<file path="config.mk">
export PLATFORM = ihp-sg13g2
export DESIGN_NAME = fib_stream_gen_flat
export DESIGN_NICKNAME = d
export VERILOG_FILES = /design/src/rtl/fib_stream_gen_pkg.sv /design/src/rtl/fib_stream_gen_if.sv /design/src/rtl/fib_stream_gen.sv /design/src/flat_wrapper.sv
export SDC_FILE = /design/constraint.sdc
export NUM_CORES = 1
export LEC_CHECK = 0
export ABC_AREA = 1
export BUFFER_PORTS_ARGS = -buffer_cell sg13g2_buf_4
export CELL_PAD_IN_SITES_DETAIL_PLACEMENT = 1
export CELL_PAD_IN_SITES_GLOBAL_PLACEMENT = 1
export CORE_ASPECT_RATIO = 1.4
export CORE_MARGIN = 17
export CORE_UTILIZATION = 43
export DETAILED_ROUTE_END_ITERATION = 6
export GPL_TIMING_DRIVEN = 0
export PLACE_DENSITY = 0.79
export SYNTH_ARGS = -nofsm -noshare
export SYNTH_HDL_FRONTEND = slang
export SYNTH_SLANG_ARGS = --single-unit
</file>
<file path="constraint.sdc">
create_clock -name clk -period 3 [get_ports clk]
set_input_delay 0.45 -clock clk [delete_from_list [all_inputs] [get_ports clk]]
set_output_delay 0.45 -clock clk [all_outputs]
set_load 0.02 [all_outputs]
</file>
<file path="src/rtl/fib_stream_gen_pkg.sv">
// Shared types and default widths for the Fibonacci-type stream generator.
package fib_stream_pkg;

    localparam int DATA_WIDTH = 32;
    localparam int CNT_WIDTH  = 16;

    typedef enum logic [0:0] {
        IDLE = 1'b0,
        RUN  = 1'b1
    } state_t;

endpackage

</file>
<file path="src/rtl/fib_stream_gen_if.sv">
// Valid/ready term stream carrying data, index and last-term marking.
interface fib_stream_gen_if #(
    parameter int DATA_WIDTH = fib_stream_pkg::DATA_WIDTH,
    parameter int CNT_WIDTH  = fib_stream_pkg::CNT_WIDTH
);

    logic                  out_valid;
    logic                  out_ready;
    logic [DATA_WIDTH-1:0] out_data;
    logic [CNT_WIDTH-1:0]  out_index;
    logic                  out_last;

    modport master (
        output out_valid,
        output out_data,
        output out_index,
        output out_last,
        input  out_ready
    );

    modport slave (
        input  out_valid,
        input  out_data,
        input  out_index,
        input  out_last,
        output out_ready
    );

endinterface

</file>
<file path="src/rtl/fib_stream_gen.sv">
// Restartable t[n] = t[n-1] + t[n-2] generator with programmable seeds and
// term count; the sequence stops on the last term that fits in DATA_WIDTH.
module fib_stream_gen #(
    parameter int DATA_WIDTH = fib_stream_pkg::DATA_WIDTH,
    parameter int CNT_WIDTH  = fib_stream_pkg::CNT_WIDTH
) (
    input  logic                  clk,
    input  logic                  reset,
    input  logic                  start,
    input  logic [DATA_WIDTH-1:0] seed0,
    input  logic [DATA_WIDTH-1:0] seed1,
    input  logic [CNT_WIDTH-1:0]  num_terms,
    output logic                  busy,
    output logic                  overflow,
    output logic                  done,
    fib_stream_gen_if.master      out_if
);

    import fib_stream_pkg::*;

    localparam logic [CNT_WIDTH-1:0] CNT_ONE  = {{(CNT_WIDTH-1){1'b0}}, 1'b1};
    localparam logic [CNT_WIDTH-1:0] CNT_ZERO = {CNT_WIDTH{1'b0}};

    state_t                state_r, state_s;
    logic [DATA_WIDTH-1:0] a_r, a_s;
    logic [DATA_WIDTH-1:0] b_r, b_s;
    logic                  b_ok_r, b_ok_s;
    logic [CNT_WIDTH-1:0]  cnt_r, cnt_s;
    logic [CNT_WIDTH-1:0]  index_r, index_s;
    logic                  overflow_r, overflow_s;
    logic                  done_r, done_s;

    logic [DATA_WIDTH:0]   sum_s;
    logic [CNT_WIDTH-1:0]  cnt_m1_s;
    logic                  last_s;

    // b_ok_r says whether b (the next term) fits, so last also covers the overflow stop.
    assign sum_s    = {1'b0, a_r} + {1'b0, b_r};
    assign cnt_m1_s = cnt_r - CNT_ONE;
    assign last_s   = (index_r == cnt_m1_s) || !b_ok_r;

    // State and datapath registers with synchronous reset.
    always_ff @(posedge clk) begin
        if (reset) begin
            state_r    <= IDLE;
            a_r        <= {DATA_WIDTH{1'b0}};
            b_r        <= {DATA_WIDTH{1'b0}};
            b_ok_r     <= 1'b0;
            cnt_r      <= CNT_ZERO;
            index_r    <= CNT_ZERO;
            overflow_r <= 1'b0;
            done_r     <= 1'b0;
        end else begin
            state_r    <= state_s;
            a_r        <= a_s;
            b_r        <= b_s;
            b_ok_r     <= b_ok_s;
            cnt_r      <= cnt_s;
            index_r    <= index_s;
            overflow_r <= overflow_s;
            done_r     <= done_s;
        end
    end

    // Next-state logic: start handling in IDLE, term advance on handshake in RUN.
    always_comb begin
        state_s    = state_r;
        a_s        = a_r;
        b_s        = b_r;
        b_ok_s     = b_ok_r;
        cnt_s      = cnt_r;
        index_s    = index_r;
        overflow_s = overflow_r;
        done_s     = 1'b0;
        case (state_r)
            IDLE: begin
                if (start && (num_terms != CNT_ZERO)) begin
                    a_s        = seed0;
                    b_s        = seed1;
                    cnt_s      = num_terms;
                    index_s    = CNT_ZERO;
                    b_ok_s     = 1'b1;
                    overflow_s = 1'b0;
                    state_s    = RUN;
                end else if (start) begin
                    overflow_s = 1'b0;
                    done_s     = 1'b1;
                end else begin
                    state_s = IDLE;
                end
            end
            RUN: begin
                if (out_if.out_ready && last_s) begin
                    state_s    = IDLE;
                    done_s     = 1'b1;
                    overflow_s = !b_ok_r && (index_r < cnt_m1_s);
                end else if (out_if.out_ready) begin
                    a_s     = b_r;
                    b_s     = sum_s[DATA_WIDTH-1:0];
                    b_ok_s  = b_ok_r && !sum_s[DATA_WIDTH];
                    index_s = index_r + CNT_ONE;
                end else begin
                    state_s = RUN;
                end
            end
            default: begin
                state_s = IDLE;
            end
        endcase
    end

    assign busy             = (state_r == RUN);
    assign overflow         = overflow_r;
    assign done             = done_r;
    assign out_if.out_valid = (state_r == RUN);
    assign out_if.out_data  = a_r;
    assign out_if.out_index = index_r;
    assign out_if.out_last  = (state_r == RUN) && last_s;

endmodule
</file>
<file path="src/flat_wrapper.sv">
// flat-port wrapper written by rule: the top's interface ports become plain ports
module fib_stream_gen_flat import fib_stream_pkg::*;
#(
    parameter int DATA_WIDTH = fib_stream_pkg::DATA_WIDTH,
    parameter int CNT_WIDTH  = fib_stream_pkg::CNT_WIDTH
)
  (clk, reset, start, seed0, seed1, num_terms, busy, overflow, done, out_if_out_valid, out_if_out_data, out_if_out_index, out_if_out_last, out_if_out_ready);
  fib_stream_gen_if #(.DATA_WIDTH(DATA_WIDTH), .CNT_WIDTH(CNT_WIDTH)) out_if_i ();
  input  logic clk;
  input  logic reset;
  input  logic start;
  input  logic [DATA_WIDTH-1:0] seed0;
  input  logic [DATA_WIDTH-1:0] seed1;
  input  logic [CNT_WIDTH-1:0] num_terms;
  output logic busy;
  output logic overflow;
  output logic done;
  output wire logic [$bits(out_if_i.out_valid)-1:0] out_if_out_valid;
  output wire logic [$bits(out_if_i.out_data)-1:0] out_if_out_data;
  output wire logic [$bits(out_if_i.out_index)-1:0] out_if_out_index;
  output wire logic [$bits(out_if_i.out_last)-1:0] out_if_out_last;
  input wire logic [$bits(out_if_i.out_ready)-1:0] out_if_out_ready;
  assign out_if_out_valid = out_if_i.out_valid;
  assign out_if_out_data = out_if_i.out_data;
  assign out_if_out_index = out_if_i.out_index;
  assign out_if_out_last = out_if_i.out_last;
  assign out_if_i.out_ready = out_if_out_ready;
  fib_stream_gen #(.DATA_WIDTH(DATA_WIDTH), .CNT_WIDTH(CNT_WIDTH)) u_core (.clk(clk), .reset(reset), .start(start), .seed0(seed0), .seed1(seed1), .num_terms(num_terms), .busy(busy), .overflow(overflow), .done(done), .out_if(out_if_i));
endmodule
</file>
# After elaboration in Yosys (flattened, before gate mapping)
# Cells that the tools add are included.
# totals
regBits	100
in_bits	84
output_inout_bits	53
word_cells	58
# classes
addsub	3
magnitude_cmp	1
n_eq_ne	6
muxes	27
bitwise	1
n_reduce_logical	12
# ops
op	n
2-to-1 mux 32 bit	6
one-hot mux 32 bit (2 select lines)	2
2-to-1 mux 16 bit	3
adder 32 x 32 -> 33 bit	1
one-hot mux 16 bit (2 select lines)	1
adder 16 x 1 -> 16 bit, second input constant	1
== test 16 bit	1
< comparator 16 bit	1
nonzero test 16 bit	1
subtractor 16 x 1 -> 16 bit, second input constant	1
2-to-1 mux 1 bit	11
one-hot mux 1 bit (2 select lines)	4
inequality test 2 bit, second input constant	3
logical AND 1 bit	5
AND reduction 2 bit	2
inequality test 3 x 2 -> 1 bit, second input constant	1
AND reduction 3 bit	1
logical NOT 1 bit	2
inequality test 2 x 1 -> 1 bit, second input constant	1
logical OR 1 bit	1
NOT 1 bit	1

# Logic depth before layout (Yosys ltp)
# depth
ltp_word	6
ltp_mapped	35
ltp_nobuf	35

# Worst setup path after synthesis
# No wires, ideal clock.
# synth_timing
kind	flip-flop to flip-flop
from	register u_core.cnt_r[0]
to	register u_core.index_r[14] (netlist: u_core.out_if.out_index[14])
setup_ns	0.119
t_arrival_ns	2.570
required_time_ns	2.881
setup_slack_ns	0.312
stages_incl_launch_ff	35
path_buffers	0
synth_period_minus_slack_ns	2.688
path_cell_list	dfrbpq_1 > nor2_2 > nand2_2 > nor2_2 > nand2_2 > nor2_2 > nand2_2 > nor2_2 > nand2_2 > nor2_2 > nand2_2 > nor2_2 > nand2_2 > nor2_2 > nand2_1 > xnor2_1 > xnor2_1 > nor3_2 > nand3b_1 > o21ai_1 > a21oi_2 > nor2_1 > a21oi_2 > nand2_2 > nor2_2 > nand2_2 > nor2_2 > nand2_2 > nor2b_2 > nand2_2 > nor2_2 > nand2_2 > nor2_2 > nand2_1 > nor2b_1
# synth_via
elab_chain_cells	6
# synth_rtl
item	line_no	source
start: declaration	fib_stream_gen.sv:28	logic [CNT_WIDTH-1:0] cnt_r, cnt_s;
start signal: assignment	fib_stream_gen.sv:58	cnt_r <= cnt_s;
subtractor 16 x 1 -> 16 bit	fib_stream_gen.sv:39	assign cnt_m1_s = cnt_r - CNT_ONE;
== test 16 bit	fib_stream_gen.sv:40	assign last_s = (index_r == cnt_m1_s) || !b_ok_r;
logical OR 1 bit	fib_stream_gen.sv:40	
logical AND 1 bit	fib_stream_gen.sv:93	if (out_if.out_ready && last_s) begin
inequality test 2 bit (no line)	-	
AND reduction 3 bit (no line)	-	
end signal: assignment	fib_stream_gen.sv:59	index_r <= index_s;
end: declaration	fib_stream_gen.sv:29	logic [CNT_WIDTH-1:0] index_r, index_s;
# No other way between the ends.
# A chain may end at the register's enable or synchronous reset.

# Worst setup path after layout
# layout_timing
from	register u_core.b_r[1]
to	register u_core.b_r[6]
# layout_via
elab_chain_cells	4
# layout_rtl
item	line_no	source
start: declaration	fib_stream_gen.sv:26	logic [DATA_WIDTH-1:0] b_r, b_s;
start signal: assignment	fib_stream_gen.sv:47	b_r <= {DATA_WIDTH{1'b0}};
start signal: assignment	fib_stream_gen.sv:56	b_r <= b_s;
adder 32 x 32 -> 33 bit	fib_stream_gen.sv:38	assign sum_s = {1'b0, a_r} + {1'b0, b_r};
2-to-1 mux 32 bit	fib_stream_gen.sv:97	end else if (out_if.out_ready) begin
2-to-1 mux 32 bit	fib_stream_gen.sv:93	
one-hot mux 32 bit (2 select lines)	fib_stream_gen.sv:75	case (state_r)
# No other way between the ends. The select of a mux whose other input is x is not followed.

==> results_dict.tcl <==
set metrics [dict create \
    path_max_fanout 4 \
    ys_warn_count 1 \
    detail-route-antenna-nets 0 \
    grt_usage 0.123 \
    synthDistinctLibCells 29 \
    tightest_slew_ps 356 \
    grt_first_pass_wirelength_um 53700 \
    io_pins 137 \
    rr_worst_depth 39 \
    cp_data_required_time_ps 3160 \
    clockBufferDepth 2 \
    setup.worst_path.class "reg -> reg" \
    end_kind "flop" \
    drt_iter0_drc 645 \
    diodes 0 \
    gp_congestion 0.552 \
    hp-class "reg -> reg" \
    startpoint "u_core.b_r[1]$_SDFFE_PP0P_" \
    metal4WireLength_um 3170 \
    grt_overflow_total 0 \
    finalMaxSlewViolations 0 \
    start_kind "flop" \
    critical-path-max-stage-delay_ps 200 \
    tritoncts "done" \
    drt_first_pass_iters 5 \
    antenna_found_initial 0 \
    core_area_sq_um 25900 \
    syn-instance-count 851 \
    route.detailed.drc 0 \
    violations "max-fanout violations, negative setup slack" \
    outcome "complete, but fails checks" \
    clock_tree.root_cell "buf_8" \
    rsz0062_at_grt "yes" \
    yosysSeqAreaShare 0.432 \
    cts_made_buffers 17 \
    worst_slack_ps -541 \
    final-hold-violation-count 0 \
    setup_tns_ps -21850 \
    cp.arrival_ps 3710 \
    avgSynthCellArea_sq_um 13.3 \
    rr_endpoint "u_core.b_r[6]$_SDFFE_PP0P_" \
    num_vias 7844 \
    skew_ps 12.3 \
    syn2layout_area_growth_pct 50.4 \
    fin_hold_ws_ps 321 \
    die_area_sq_um 38700 \
    ys_ff_latch 100 \
    first_global_vias 7475 \
    wl_metal3_um 14000 \
    timing.critical_path.to "u_core.b_r[6]$_SDFFE_PP0P_" \
    drv_cap 0 \
    placed_cells 1119 \
    die-width_um 171 \
    cpMaxStageDelayCell "dfrbpq_2" \
    fmax_mhz 282 \
    wl_metal2_um 22000 \
    initial_core_util 0.439 \
    clkTransAtPathRegs_ps 30 \
    relSlewSlack 0.858 \
    fin_crit_ps 3540 \
    well_tap_count 0 \
    synth_area_sq_um 11300 \
    drv_fanout 1 \
    r2r_slack_ps -540 \
    numPortBuffers 135 \
    crit_path_frequent_cell "buf_1" \
    cts_hold_buf 0 \
    place_hpwl_um 25400 \
    powerDensity_nw_per_um2 230 \
    totalWireLength_um 39200 \
    post-place-ws_ps -730 \
    drive_above_1_share 0.205 \
    num-nets-final 1379 \
    grt_max_degree 17 \
    reg2reg_from "u_core.b_r[1]$_SDFFE_PP0P_" \
    clock-sinks 100 \
    cts_max_level 4 \
    setup_viol 81 \
    post_drt_wl_per_cell_um 30.0 \
    insertion_delay_ps 310 \
    rows 50 \
    synth_flop_cell "dfrbpq_1" \
    vdd_drop_max_uv 11700 \
    layoutNonFillerInstCount 1305 \
    p_leak_nw 519 \
    fp.dieH_um 226 \
    period_share 1.18 \
    vias_per_cell 6.01 \
]
sequential cells by signal, indices dropped and copies added, names as in the netlist:
signal and cells:
u_core.overflow 1, u_core.cnt_r 16, u_core.busy 1, u_core.b_r 32, u_core.out_if.out_index 16, u_core.done 1
u_core.out_if.out_data 32, u_core.b_ok_r 1
synthesized netlist by cell type, drive strengths merged (7+ instances only):
cell      n  area, sq um
nand2   193         1440
a21oi   104          954
dfrbpq  100         4900
inv      85          463
nor2     74          577
a22oi    63          683
buf      36          270
nand3    36          327
o21ai    33          299
xnor2    31          450
or2      22          200
nor3     16          152
nor2b    13          122
nand2b    8         72.6
nand4     7         76.2
routing by layer:
metal | part of all wire | global-route usage | up-vias
Metal3 | 0.36 | 0.164 | 365
Metal1 | - | - | 3733
Metal2 | 0.56 | 0.343 | 3742
Metal5 | 0.00043 | 0 | -
Metal4 | 0.081 | 0.00490 | 4
timing repair:
action / 4_1_cts / 5_1_grt
gates resized for setup: 109 / 33
setup buffers: 119 / 58
pin swaps: 41 / 36
endpoints found under the setup margin: 79 / 83
cell type report:
class / count / area (sq um)
Buffer: 34 / 412
Timing Repair Buffer: 328 / 3870
Clock inverter: 12 / 65.3
Fill cell: 1838 / 8790
Clock buffer: 17 / 749
Inverter: 85 / 479
Sequential cell: 100 / 4910
Multi-Input combinational cell: 629 / 5850
Tie cell: 100 / 726
where the power goes:
group	total, mW	internal, mW	switching [mW]
sequential	1.96	1.91	0.0558
combinational	0.711	0.328	0.382
clock	1.25	0.811	0.440
total	3.93	3.05	0.878
per-stage QoR:
step                      total power, mW  utilization  instance area (sq um)
after global placement               2.47        0.542                  14000
after global routing                 4.05        0.660                  17100
after CTS                            3.88        0.642                  16600
after detailed placement             2.50        0.552                  14300
after floorplan                      2.27            -                  12100
final                                3.93        0.660                  17100
kinds of logic (layout without fill, tap and decap cells):
group,Yosys count,count (layout),share of synthesized area
AOI/OAI and AO/OA,209,209,0.181
DFF,100,100,0.432
and+or+nand+nor,385,385,0.277
other,1,100,0.000640
xor gates and xnor gates,35,35,0.0448
buffers and inverters,121,476,0.0646
worst min-delay path by stage:
stage	end	slack [ps]	startpoint	cells past startpoint
finish	u_core.b_r[11]$_SDFFE_PP0P_	320	u_core.b_r[11]$_SDFFE_PP0P_	2
detailed placement	u_core.cnt_r[14]$_SDFFE_PP0P_	310	u_core.cnt_r[14]$_SDFFE_PP0P_	2
global placement	u_core.cnt_r[14]$_SDFFE_PP0P_	300	u_core.cnt_r[14]$_SDFFE_PP0P_	2
CTS	u_core.cnt_r[11]$_SDFFE_PP0P_	300	num_terms[11]	3
floorplan	u_core.cnt_r[14]$_SDFFE_PP0P_	290	u_core.cnt_r[14]$_SDFFE_PP0P_	2
global route	u_core.b_r[3]$_SDFFE_PP0P_	320	seed1[3]	3
critical path, delay by kind of cell, from the launching register on:
family          cells  cell delay, ps
flops               1             200
compound gates      2             200
buf+inv            28            2170
simple gates        9             810
layout by cell type (no fill, tap or decap), types with 11 or more instances in the layout:
| master | netlist | layout |
|---|---|---|
| buf_2 | 5 | 15 |
| tiehi | 1 | 100 |
| buf_16 | 0 | 24 |
| buf_4 | 0 | 135 |
| nor2_1 | 63 | 61 |
| a21oi_1 | 102 | 99 |
| nand3_1 | 36 | 36 |
| xnor2_1 | 31 | 31 |
| nor2b_1 | 12 | 12 |
| nor2_2 | 11 | 13 |
| or2_1 | 22 | 22 |
| nor3_1 | 15 | 11 |
| inv_1 | 85 | 92 |
| o21ai_1 | 33 | 33 |
| nand2_1 | 182 | 158 |
| dfrbpq_1 | 100 | 93 |
| nand2_2 | 11 | 35 |
| buf_1 | 31 | 183 |
| a22oi_1 | 63 | 63 |
| buf_8 | 0 | 22 |
Note: power is estimated with default switching activity, not from simulation.
